### config.mk
export PLATFORM = asap7
export DESIGN_NAME = nms_scan_ctrl
export DESIGN_NICKNAME = d
export VERILOG_FILES = /design/src/rtl/nms_pkg.sv /design/src/rtl/nms_cmp.sv /design/src/rtl/nms_scan_ctrl.sv
export SDC_FILE = /design/constraint.sdc
export NUM_CORES = 1
export LEC_CHECK = 0
export BUFFER_PORTS_ARGS = -buffer_cell BUFx2_ASAP7_75t_R
export CAP_MARGIN = 5
export CORE_ASPECT_RATIO = 1.5
export CORE_MARGIN = 1
export CORE_UTILIZATION = 52
export CORNER = BC
export DETAILED_ROUTE_END_ITERATION = 8
export GPL_TIMING_DRIVEN = 0
export PLACE_DENSITY = 0.78
export SYNTH_ARGS = -nofsm -noshare
export SYNTH_HDL_FRONTEND = slang
export SYNTH_SLANG_ARGS = --single-unit
### constraint.sdc
# times in ps, capacitances in fF
create_clock -name clk -period 195 [get_ports clk]
set_input_delay 29.25 -clock clk [delete_from_list [all_inputs] [get_ports clk]]
set_output_delay 29.25 -clock clk [all_outputs]
set_load 2 [all_outputs]
### src/rtl/nms_pkg.sv
// ---------------------------------------------------------------------------
// nms_pkg
// Shared definitions for the FAST-9 non-maximum-suppression scan sequencer:
// default frame geometry and widths, the NMS_AddrCal neighbour codes, the
// sequencer state encoding and the tie-break classification helper.
// No ports (package).
// ---------------------------------------------------------------------------
package nms_pkg;

    localparam int NMS_COLUMNS = 180;
    localparam int NMS_ROWS    = 120;
    localparam int NMS_ADDR_W  = 15;
    localparam int NMS_SCORE_W = 8;

    // NMS_AddrCal expects the centre address biased by one row plus one
    // column, so that every neighbour address stays non-negative.
    localparam int REF_OFFSET  = NMS_COLUMNS + 1;

    localparam logic [3:0] ADJ_CENTRE = 4'd0;
    localparam logic [3:0] ADJ_N      = 4'd1;
    localparam logic [3:0] ADJ_NE     = 4'd2;
    localparam logic [3:0] ADJ_E      = 4'd3;
    localparam logic [3:0] ADJ_SE     = 4'd4;
    localparam logic [3:0] ADJ_S      = 4'd5;
    localparam logic [3:0] ADJ_SW     = 4'd6;
    localparam logic [3:0] ADJ_W      = 4'd7;
    localparam logic [3:0] ADJ_NW     = 4'd8;

    typedef enum logic [2:0] {
        IDLE  = 3'd0,
        ISSUE = 3'd1,
        WAIT  = 3'd2,
        EMIT  = 3'd3,
        NEXT  = 3'd4,
        DONE  = 3'd5
    } nms_state_t;

    // Neighbours that come later in raster order (E, SE, S, SW) must be
    // strictly beaten; earlier ones only need to be matched. Two equal
    // adjacent scores therefore keep exactly one of the pair.
    function automatic logic adj_is_strict(input logic [3:0] adj);
        return (adj == ADJ_E) || (adj == ADJ_SE) ||
               (adj == ADJ_S) || (adj == ADJ_SW);
    endfunction

endpackage

### src/rtl/nms_cmp.sv
// ---------------------------------------------------------------------------
// nms_cmp
// Combinational centre-versus-neighbour comparator carrying the NMS
// tie-break rule.
// Ports:
//   centre    in  SCORE_W  centre pixel score
//   neighbour in  SCORE_W  neighbour pixel score
//   adj       in  4        neighbour code (1..8 = N,NE,E,SE,S,SW,W,NW)
//   pass      out 1        centre survives this neighbour
// ---------------------------------------------------------------------------
module nms_cmp
    import nms_pkg::*;
#(
    parameter int SCORE_W = NMS_SCORE_W
) (
    input  logic [SCORE_W-1:0] centre,
    input  logic [SCORE_W-1:0] neighbour,
    input  logic [3:0]         adj,
    output logic               pass
);

    always_comb begin
        pass = 1'b0;
        if (adj_is_strict(adj)) begin
            pass = (centre > neighbour);
        end else begin
            pass = (centre >= neighbour);
        end
    end

endmodule

### src/rtl/nms_scan_ctrl.sv
// ---------------------------------------------------------------------------
// nms_scan_ctrl
// Sequencer for the FAST-9 non-maximum-suppression stage. Raster-scans every
// interior pixel of the score map, issues the nine score reads (centre then
// N,NE,E,SE,S,SW,W,NW) through NMS_AddrCal, compares the centre against its
// neighbours and emits surviving keypoints on a valid/ready stream.
//
// Optional feature (macro NMS_EARLY_EXIT_EN): when the centre score returns
// as zero, the in-flight neighbour read is dropped and the scan moves to the
// next centre, so a zero centre costs 3 cycles instead of 11.
//
// Ports:
//   clk            in  1        clock, rising edge
//   reset          in  1        synchronous, active-high
//   start          in  1        begin frame scan (ignored while busy)
//   ref_addr       out ADDR_W   centre address + OFFSET, to NMS_AddrCal
//   adj_number     out 4        neighbour code, 0 when not reading
//   score_rd_en    out 1        score memory read strobe
//   score_rd_data  in  SCORE_W  read data, valid 1 cycle after score_rd_en
//   kp_valid       out 1        keypoint available
//   kp_ready       in  1        downstream accepts keypoint
//   kp_addr        out ADDR_W   keypoint address, row*COLUMNS+col
//   kp_score       out SCORE_W  keypoint score
//   busy           out 1        scan in progress
//   done           out 1        one-cycle pulse at end of frame
// ---------------------------------------------------------------------------
module nms_scan_ctrl
    import nms_pkg::*;
#(
    parameter int COLUMNS = NMS_COLUMNS,
    parameter int ROWS    = NMS_ROWS,
    parameter int ADDR_W  = NMS_ADDR_W,
    parameter int SCORE_W = NMS_SCORE_W,
    parameter int OFFSET  = REF_OFFSET
) (
    input  logic               clk,
    input  logic               reset,
    input  logic               start,
    output logic [ADDR_W-1:0]  ref_addr,
    output logic [3:0]         adj_number,
    output logic               score_rd_en,
    input  logic [SCORE_W-1:0] score_rd_data,
    output logic               kp_valid,
    input  logic               kp_ready,
    output logic [ADDR_W-1:0]  kp_addr,
    output logic [SCORE_W-1:0] kp_score,
    output logic               busy,
    output logic               done
);

    localparam int COL_W = $clog2(COLUMNS);
    localparam int ROW_W = $clog2(ROWS);

    localparam logic [COL_W-1:0]  COL_FIRST = COL_W'(1);
    localparam logic [COL_W-1:0]  COL_LAST  = COL_W'(COLUMNS - 2);
    localparam logic [ROW_W-1:0]  ROW_FIRST = ROW_W'(1);
    localparam logic [ROW_W-1:0]  ROW_LAST  = ROW_W'(ROWS - 2);

    // First centre is (row 1, col 1).
    localparam logic [ADDR_W-1:0] REF_START = ADDR_W'(COLUMNS + 1 + OFFSET);
    localparam logic [ADDR_W-1:0] REF_BIAS  = ADDR_W'(OFFSET);
    localparam logic [ADDR_W-1:0] REF_STEP  = ADDR_W'(1);
    // Row wrap steps past the right border, the left border and onto col 1.
    localparam logic [ADDR_W-1:0] REF_WRAP  = ADDR_W'(3);

    nms_state_t state;
    nms_state_t state_next;

    logic [ROW_W-1:0]   row;
    logic [COL_W-1:0]   col;
    logic [3:0]         k;
    logic [ADDR_W-1:0]  ref_q;

    logic               rd_valid;
    logic [3:0]         rd_k;
    logic [SCORE_W-1:0] centre;
    logic               keep;

    logic               data_phase;
    logic               centre_hit;
    logic               neigh_hit;
    logic               cmp_pass;
    logic               keep_now;
    logic               early_exit;

    nms_cmp #(
        .SCORE_W (SCORE_W)
    ) u_cmp (
        .centre    (centre),
        .neighbour (score_rd_data),
        .adj       (rd_k),
        .pass      (cmp_pass)
    );

    // Returning data is only meaningful while the current centre is still
    // being gathered; a read left in flight by an early exit lands in NEXT
    // and is ignored.
    assign data_phase = (state == ISSUE) || (state == WAIT);
    assign centre_hit = data_phase && rd_valid && (rd_k == ADJ_CENTRE);
    assign neigh_hit  = data_phase && rd_valid && (rd_k != ADJ_CENTRE);

    always_comb begin
        keep_now = keep;
        if (centre_hit) begin
            keep_now = 1'b1;
        end else if (neigh_hit) begin
            keep_now = keep && cmp_pass;
        end
    end

`ifdef NMS_EARLY_EXIT_EN
    assign early_exit = centre_hit && (score_rd_data == '0);
`else
    assign early_exit = 1'b0;
`endif

    assign ref_addr = ref_q;

    always_ff @(posedge clk) begin
        if (reset) begin
            state <= IDLE;
        end else begin
            state <= state_next;
        end
    end

    always_comb begin
        state_next  = state;
        score_rd_en = 1'b0;
        adj_number  = 4'd0;
        kp_valid    = 1'b0;
        kp_addr     = '0;
        kp_score    = '0;
        busy        = 1'b1;
        done        = 1'b0;
        case (state)
            IDLE: begin
                busy = 1'b0;
                if (start) begin
                    state_next = ISSUE;
                end
            end
            ISSUE: begin
                score_rd_en = 1'b1;
                adj_number  = k;
                if (early_exit) begin
                    state_next = NEXT;
                end else if (k == ADJ_NW) begin
                    state_next = WAIT;
                end
            end
            WAIT: begin
                // keep_now already folds in the last (NW) compare.
                if (keep_now && (centre != '0)) begin
                    state_next = EMIT;
                end else begin
                    state_next = NEXT;
                end
            end
            EMIT: begin
                kp_valid = 1'b1;
                kp_addr  = ref_q - REF_BIAS;
                kp_score = centre;
                if (kp_ready) begin
                    state_next = NEXT;
                end
            end
            NEXT: begin
                if ((col == COL_LAST) && (row == ROW_LAST)) begin
                    state_next = DONE;
                end else begin
                    state_next = ISSUE;
                end
            end
            DONE: begin
                busy       = 1'b0;
                done       = 1'b1;
                state_next = IDLE;
            end
            default: begin
                busy       = 1'b0;
                state_next = IDLE;
            end
        endcase
    end

    always_ff @(posedge clk) begin
        if (reset) begin
            row      <= '0;
            col      <= '0;
            k        <= '0;
            ref_q    <= '0;
            rd_valid <= 1'b0;
            rd_k     <= '0;
            centre   <= '0;
            keep     <= 1'b0;
        end else begin
            rd_valid <= score_rd_en;
            rd_k     <= adj_number;
            keep     <= keep_now;
            if (centre_hit) begin
                centre <= score_rd_data;
            end
            case (state)
                IDLE: begin
                    if (start) begin
                        row   <= ROW_FIRST;
                        col   <= COL_FIRST;
                        k     <= '0;
                        ref_q <= REF_START;
                    end
                end
                ISSUE: begin
                    k <= k + 4'd1;
                end
                NEXT: begin
                    k <= '0;
                    if (col == COL_LAST) begin
                        if (row != ROW_LAST) begin
                            col   <= COL_FIRST;
                            row   <= row + ROW_W'(1);
                            ref_q <= ref_q + REF_WRAP;
                        end
                    end else begin
                        col   <= col + COL_W'(1);
                        ref_q <= ref_q + REF_STEP;
                    end
                end
                default: begin
                end
            endcase
        end
    end

endmodule

==> out/results.txt, run 1 <==
WP buf/inv -> 2
Largest net degree at the start of global routing -> 17
Final worst-path cycle share -> 134%
Sequential-to-total area share from yosys stat -> 31.2%
Crit path time final -> 262 ps
Peak VDD IR -> 0.00781 V
# IOs -> 58
DRT Pass-1 Iters -> 3
Final worst-path setup slack -> -66.8 ps
Slew Viols, Final -> 0
Top post-synthesis cells by area -> DFFHQNx1 31%, AND2x2 5.5%, AND3x1 4.6%, NOR2x1 4.6%, XNOR2x2 4.4%
Gr ovfl total -> 0
Top cell type by total area after synthesis -> DFFHQNx1
Critical Path AT -> 233 ps
Synth top area share -> 31.2%
H-tree depth -> 2
R2R depth -> 10
HP Class -> primary input to register
DRT iter0 DRCs -> 85
Area grow syn2layout -> 34.5%
Share of layout cells above drive strength 1 -> 54.2%
Rel. slew slack -> 83.4%
Yosys warns -> 1
Initial Utilization -> 52.8%
Sequential Power Share -> 34.4%
Clock Skew -> 3.37 ps
GRT Total Usage -> 9.71%
Slew @ Worst Pin -> 53.3 ps
R2R setup slack -> -27 ps
Pwr dens -> 22900 nW/um2
Cell variety after synth -> 39
Switching power -> 0.000508 W
Num CTS Buffers -> 5
Internal power -> 0.000960 W
Clock share of power -> 16.5%
Clock sink total -> 51
CTS tree -> built
Most used cell, CP -> AO21x2
Vias per cell -> 6.65
Pre-CTS setup slack -> -42.5 ps
Net count after synthesis -> 399
Seq cells post-synth -> 51
I/O Buffers -> 57
Crit path required time -> 166 ps
Setup CP Type -> register to output port
Final hold vios -> 0
Worst setup SP type -> register
Nets -> 514
Failing checks -> setup timing
Cells after Synth -> 386
Max incr delay on CP -> 48 ps
Crit path depth -> 8
GR peak layer -> M3
Die height -> 13.7 um
CP delay by family, top -> compound AO/OA/AOI/OAI gates
Wire per inst -> 1.83 um
CP Launch Point -> ref_addr[1]
Core ar. -> 90.3 um2
First-pass GRT wire length -> 1720 um
Clk pin slew, worst setup/hold paths -> 23 ps
N_diodes -> 0
Number of cell rows -> 43
RePlAce Congestion -> 0.537
Switching share of total power -> 34.6%
Leakage -> 50.2 nW
Synthesized area -> 47.7 um2
DRT Wirelength -> 1070 um
Clk root buf -> BUFx4
Longest Clk Path Bufs -> 2
Comb pwr share -> 49.1%
Worst setup path end -> kp_addr[10]
Vias in the first global route -> 3657
M3 Use GR -> 22.6%
M2 Use GR -> 19.2%
Worst flop-to-flop path endpoint -> ref_addr[14]
Outcome -> complete, but fails checks
Max Freq -> 3.82 GHz
Ys flop type -> DFFHQNx1
Synthesized area per cell -> 0.124 um2
Asr flop ratio synth -> 0%
Skew-Pair Late Insertion Delay -> 45 ps
Max-cap check violation count -> 0
CP Capture Type -> output port
RSZ-0062 raised after global routing -> true
Vias -> 3910
Endpoints failing setup -> 63
CP Max Fanout -> 5
Worst path slowest cell -> DFFHQNx1
Reg-to-reg startpoint -> state[1]
Layout Utilization -> 71.0%
Residual DRC -> 0
M4 global-route usage -> 2.40%
Worst-path cell chain -> AO21x2 > AO211x2 > AO21x2 > BUFx6f > AND3x1 > NOR2x1 > OA21x2 > BUFx3
Antenna violation net count after detailed routing -> 0
DP HPWL -> 718 um
Die width -> 9.82 um
Die Area -> 135 um2
==> metal layers <==
layer | wire length (um) | share of wire (%) | vias up
M7 | 0 | 0 | -
M6 | 0 | 0 | 0
M5 | 21 | 2.0 | 0
M4 | 85 | 7.9 | 25
M3 | 606 | 56 | 236
M2 | 360 | 34 | 2104
M1 | - | - | 1545
==> state kept, by name, indices dropped and copies added, names as in the netlist <==
name	count
centre	8
rd_valid	1
state	3
rd_k	4
keep	1
k	4
col	8
row	7
ref_addr	15
==> area by class of cell <==
type | instances | area (um2)
Tap cell | 86 | 2.51
Buffer | 19 | 2.03
Fill cell | 485 | 26.2
Timing Repair Buffer | 110 | 11.3
Multi-Input combinational cell | 269 | 30.3
Inverter | 45 | 2.16
Sequential cell | 51 | 15.0
Clock inverter | 1 | 0.102
Clock buffer | 7 | 0.816
==> power by group through the flow <==
stage	Combinational [W]	Sequential [W]	Clock (W)
2_1_floorplan	0.000462	0.000515	0
3_3_place_gp	0.000532	0.000519	0
3_5_place_dp	0.000538	0.000520	0
4_1_cts	0.000686	0.000501	0.000243
5_1_grt	0.000742	0.000508	0.000253
6_report	0.000720	0.000505	0.000243
==> synthesized netlist by cell type (all sizes together) (2+ instances only) <==
| cell type | n |
|---|---|
| XOR2 | 8 |
| AND4 | 11 |
| OAI21 | 10 |
| AND2 | 31 |
| AO21 | 13 |
| DFFHQN | 51 |
| INV | 45 |
| AND3 | 28 |
| NOR2 | 25 |
| AO211 | 2 |
| AND5 | 5 |
| AO31 | 3 |
| OR5 | 7 |
| XNOR2 | 18 |
| OA21 | 18 |
| NAND2 | 18 |
| OR4 | 17 |
| OR3 | 22 |
| NOR3 | 2 |
| BUF | 21 |
| AOI21 | 3 |
| OA211 | 16 |
| OR2 | 7 |
| MAJ | 2 |
==> cells by family (layout without fill, tap and decap cells) <==
kind of cell | after synthesis | in the layout | share of synthesized area [%]
AOI/OAI and AO/OA | 67 | 67 | 16.6
and+or+nand+nor | 173 | 173 | 34.1
adders and majority gates | 3 | 3 | 0.978
DFF | 51 | 51 | 31.2
buffers and inverters | 66 | 182 | 8.28
xor gates and xnor gates | 26 | 26 | 8.93
==> worst reg2reg max path: stages (launching register included) <==
cell,delay (ps)
DFFHQNx1,40
BUFx6f,17
BUFx6f,14
BUFx6f,12
NAND2x2,13
NOR2x1,14
AND4x1,18
BUFx6f,15
OR4x2,39
OR4x1,27
AND3x2,13
==> worst min path at each step <==
| stage | from | endpoint | slack (ps) | cells past startpoint |
|---|---|---|---|---|
| finish | score_rd_data[4] | centre[4] | 6 | 2 |
| global route | score_rd_data[0] | centre[0] | 5 | 2 |
| CTS | score_rd_data[7] | centre[7] | 6 | 2 |
| detailed placement | reset | col[1] | 45 | 2 |
| global placement | reset | col[1] | 44 | 2 |
| floorplan | reset | col[1] | 24 | 1 |
==> cells in the final DEF (no fill, tap or decap), types with 3 or more instances in the layout <==
cell type	n
AND2x2	19
AND2x4	12
AND3x1	25
AND3x2	3
AND4x1	10
AND5x1	4
AO21x1	10
AO21x2	3
AO31x2	3
AOI21x1	3
BUFx12f	3
BUFx2	37
BUFx3	55
BUFx4	5
BUFx6f	35
DFFHQNx1	45
DFFHQNx2	6
INVx1	38
INVx2	4
NAND2x1	17
NOR2x1	16
NOR2x2	9
OA211x2	16
OA21x2	18
OAI21x1	10
OR2x2	7
OR3x1	21
OR4x1	15
OR5x1	7
XNOR2x1	5
XNOR2x2	13
XOR2x2	7
==> stage by stage <==
stage | instances | TNS [ps] | hold slack (ps) | power (W) | instance area, um2
after global placement | 529 | -806 | 44.4 | 0.00105 | 54.8
after floorplan | 386 | -267 | 24.0 | 0.000977 | 48.1
final | 588 | -1535 | 6.00 | 0.00147 | 64.1
after global routing | 588 | -1869 | 4.87 | 0.00150 | 64.1
after CTS | 578 | -1334 | 5.98 | 0.00143 | 62.9
after detailed placement | 529 | -854 | 45.0 | 0.00106 | 54.8
==> timing repair <==
| action | in CTS | in global routing |
|---|---|---|
| resized for setup | 108 | 24 |
| setup buffers | 37 | 15 |
| gates cloned | 4 | 0 |
| endpoints found under the setup margin | 61 | 64 |
| hold endpoints to repair | 2 | 0 |
| pin swaps | 47 | 35 |
| hold buffers | 1 | 0 |
Power figures use the tool's default switching activity.
==> run 2: changes to the inputs <==
--- a/config.mk
+++ b/config.mk
@@ -9,11 +9,12 @@
 export CAP_MARGIN = 5
 export CORE_ASPECT_RATIO = 1.5
 export CORE_MARGIN = 1
-export CORE_UTILIZATION = 52
+export CORE_UTILIZATION = 58
 export CORNER = BC
 export DETAILED_ROUTE_END_ITERATION = 8
 export GPL_TIMING_DRIVEN = 0
-export PLACE_DENSITY = 0.78
+export PLACE_DENSITY = 0.82
+export SLEW_MARGIN = 20
 export SYNTH_ARGS = -nofsm -noshare
 export SYNTH_HDL_FRONTEND = slang
 export SYNTH_SLANG_ARGS = --single-unit
==> constraint.sdc (replaced) <==
# times in ps, capacitances in fF
create_clock -name clk -period 270 [get_ports clk]
set_input_delay 40.5 -clock clk [delete_from_list [all_inputs] [get_ports clk]]
set_output_delay 40.5 -clock clk [all_outputs]
set_load 2 [all_outputs]
==> out/results.txt, run 2 (same netlist as run 1, synthesis figures left out) <==
Leakage -> 38.3 nW (was 50.2 nW)
Area grow syn2layout -> 17.5% (was 34.5%)
Fill cells -> 416 (was 485)
Final hold vios -> 0 (unchanged)
Vias in the first global route -> 3330 (was 3657)
# IOs -> 58 (unchanged)
Clk root buf -> BUFx4 (unchanged)
Clock share of power -> 18.2% (was 16.5%)
Nets -> 471 (was 514)
DRT Wirelength -> 917 um (was 1070 um)
Core ar. -> 79.3 um2 (was 90.3 um2)
Residual DRC -> 0 (unchanged)
Crit path required time -> 230 ps (was 166 ps)
Max incr delay on CP -> 44 ps (was 48 ps)
Antenna violation net count after detailed routing -> 0 (unchanged)
Worst setup SP type -> register (unchanged)
Pre-CTS setup slack -> 19.8 ps (was -42.5 ps)
Outcome -> finished clean (was complete, but fails checks)
Vias -> 3569 (was 3910)
Pwr dens -> 16500 nW/um2 (was 22900 nW/um2)
Slew @ Worst Pin -> 60.4 ps (was 53.3 ps)
Gr ovfl total -> 0 (unchanged)
Vias per cell -> 6.63 (was 6.65)
Num CTS Buffers -> 5 (unchanged)
Final Instance Count excl. Fillers -> 538 (was 588)
Die width -> 9.40 um (was 9.82 um)
Commonest non-fill, non-tap cell in the layout -> BUFx2 (was BUFx3)
N_diodes -> 0 (unchanged)
Critical Path AT -> 228 ps (was 233 ps)
CP delay by family, top -> compound AO/OA/AOI/OAI gates (unchanged)
Max Freq -> 3.72 GHz
Longest Clk Path Bufs -> 2 (unchanged)
Number of cell rows -> 40 (was 43)
Clock sink total -> 51 (unchanged)
Most frequent cells in the layout -> 69 x BUFx2, 49 x DFFHQNx1, 43 x INVx1, 30 x AND2x2 (was 55 x BUFx3, 45 x DFFHQNx1, 38 x INVx1, 37 x BUFx2, 35 x BUFx6f)
RSZ-0062 raised after global routing -> true (unchanged)
Die height -> 13.1 um (was 13.7 um)
Sequential Power Share -> 38.9% (was 34.4%)
Switching power -> 0.000325 W (was 0.000508 W)
H-tree depth -> 2 (unchanged)
Switching share of total power -> 35.1% (was 34.6%)
CTS tree -> built (unchanged)
Worst path slowest cell -> DFFHQNx2 (was DFFHQNx1)
CP Capture Type -> output port (unchanged)
Max-cap check violation count -> 0 (unchanged)
Final worst-path setup slack -> 1.51 ps (was -66.8 ps)
Clock Skew -> 2.80 ps (was 3.37 ps)
Die Area -> 123 um2 (was 135 um2)
HP Class -> primary input to register (unchanged)
RePlAce Congestion -> 0.552 (was 0.537)
Largest net degree at the start of global routing -> 16 (was 17)
WP buf/inv -> 1 (was 2)
Rel. slew slack -> 81.1% (was 83.4%)
Worst-path cell chain -> AO21x2 > AO211x2 > AO21x2 > AND3x1 > XNOR2x2 > AND2x2 > BUFx3 (was AO21x2 > AO211x2 > AO21x2 > BUFx6f > AND3x1 > NOR2x1 > OA21x2 > BUFx3)
GRT Total Usage -> 9.29% (was 9.71%)
Endpoints failing setup -> 0 (was 63)
Peak VDD IR -> 0.00442 V (was 0.00781 V)
Wire per inst -> 1.70 um (was 1.83 um)
DP HPWL -> 716 um (was 718 um)
Max reg flops -> 15 (unchanged)
Comb pwr share -> 42.9% (was 49.1%)
Setup CP Type -> register to output port (unchanged)
Internal power -> 0.000601 W (was 0.000960 W)
Initial Utilization -> 60.1% (was 52.8%)
Crit path time final -> 268 ps
Clk pin slew, worst setup/hold paths -> 22 ps (was 23 ps)
Skew-Pair Late Insertion Delay -> 45 ps (about the same)
DRT iter0 DRCs -> 85 (unchanged)
Slew Viols, Final -> 0 (unchanged)
Dpl cells -> 523 (was 529)
Most used cell, CP -> AO21x2 (unchanged)
CP Max Fanout -> 6 (was 5)
DRT Pass-1 Iters -> 3 (unchanged)
Reg area -> 14.9 um2 (was 15.0 um2)
First-pass GRT wire length -> 1470 um (was 1720 um)
I/O Buffers -> 57 (unchanged)
Multi-input gate area -> 29.1 um2 (was 30.3 um2)
Final worst-path cycle share -> 99.4%
Share of layout cells above drive strength 1 -> 45.6% (was 54.2%)
[run 2: cell count changes in the layout (fill, tap and decap cells not counted), sizes merged]
cell,previous run,this run
BUF,136,92
[run 2: power groups by stage]
stage               clock network, W  logic [W]  registers (W)
floorplan                          0   0.000326       0.000372
global placement                   0   0.000376       0.000375
global route                0.000178   0.000413       0.000362
detailed placement                 0   0.000379       0.000376
finish                      0.000168   0.000397       0.000360
CTS                         0.000169   0.000393       0.000360
[run 2: area by class of cell]
cell class                      instances  area share (%)
Multi-Input combinational cell        269            51.9
Sequential cell                        51            26.6
Timing Repair Buffer                   65            8.69
Tap cell                               80            4.16
Buffer                                 21            3.62
Inverter                               45            3.59
Clock buffer                            6            1.33
Clock inverter                          1           0.182
[run 2: per-layer routing]
layer | track usage [%] | vias up | wire, um
M2 | 17.1 | 1903 | 315
M1 | - | 1459 | -
M3 | 21.4 | 184 | 494
M4 | 3.57 | 23 | 82
M7 | 0 | - | 0
M6 | 0 | 0 | 0
M5 | 2.75 | 0 | 24
[run 2: repair_timing]
action | 4_1_cts | 5_1_grt
hold buffers | 0 | 0
gates resized for setup | 7 | 4
setup buffers | 6 | 2
pin swaps | 2 | 3
endpoints found under the setup margin | 12 | 10
[run 2: final timing paths]
check	startpoint	to	slack (ps)	depth (start not counted)
max	ref_addr[0]	kp_addr[14]	2	7
max reg2reg	col[1]	ref_addr[14]	32	8
min reg2reg	k[3]	rd_k[3]	50	2
min	reset	col[1]	5	2
[run 2: stage by stage]
| step | util (%) | area [um2] | power [W] | hold slack (ps) | setup TNS [ps] |
|---|---|---|---|---|---|
| global route | 70.7 | 56.1 | 0.000953 | 4.47 | -4.07 |
| detailed placement | 68.3 | 54.2 | 0.000755 | 49.8 | 0 |
| CTS | 70.2 | 55.7 | 0.000922 | 5.36 | 0 |
| finish | 70.7 | 56.1 | 0.000926 | 5.03 | 0 |
| floorplan | - | 47.7 | 0.000698 | 35.2 | 0 |
| global placement | 68.3 | 54.2 | 0.000752 | 49.8 | 0 |
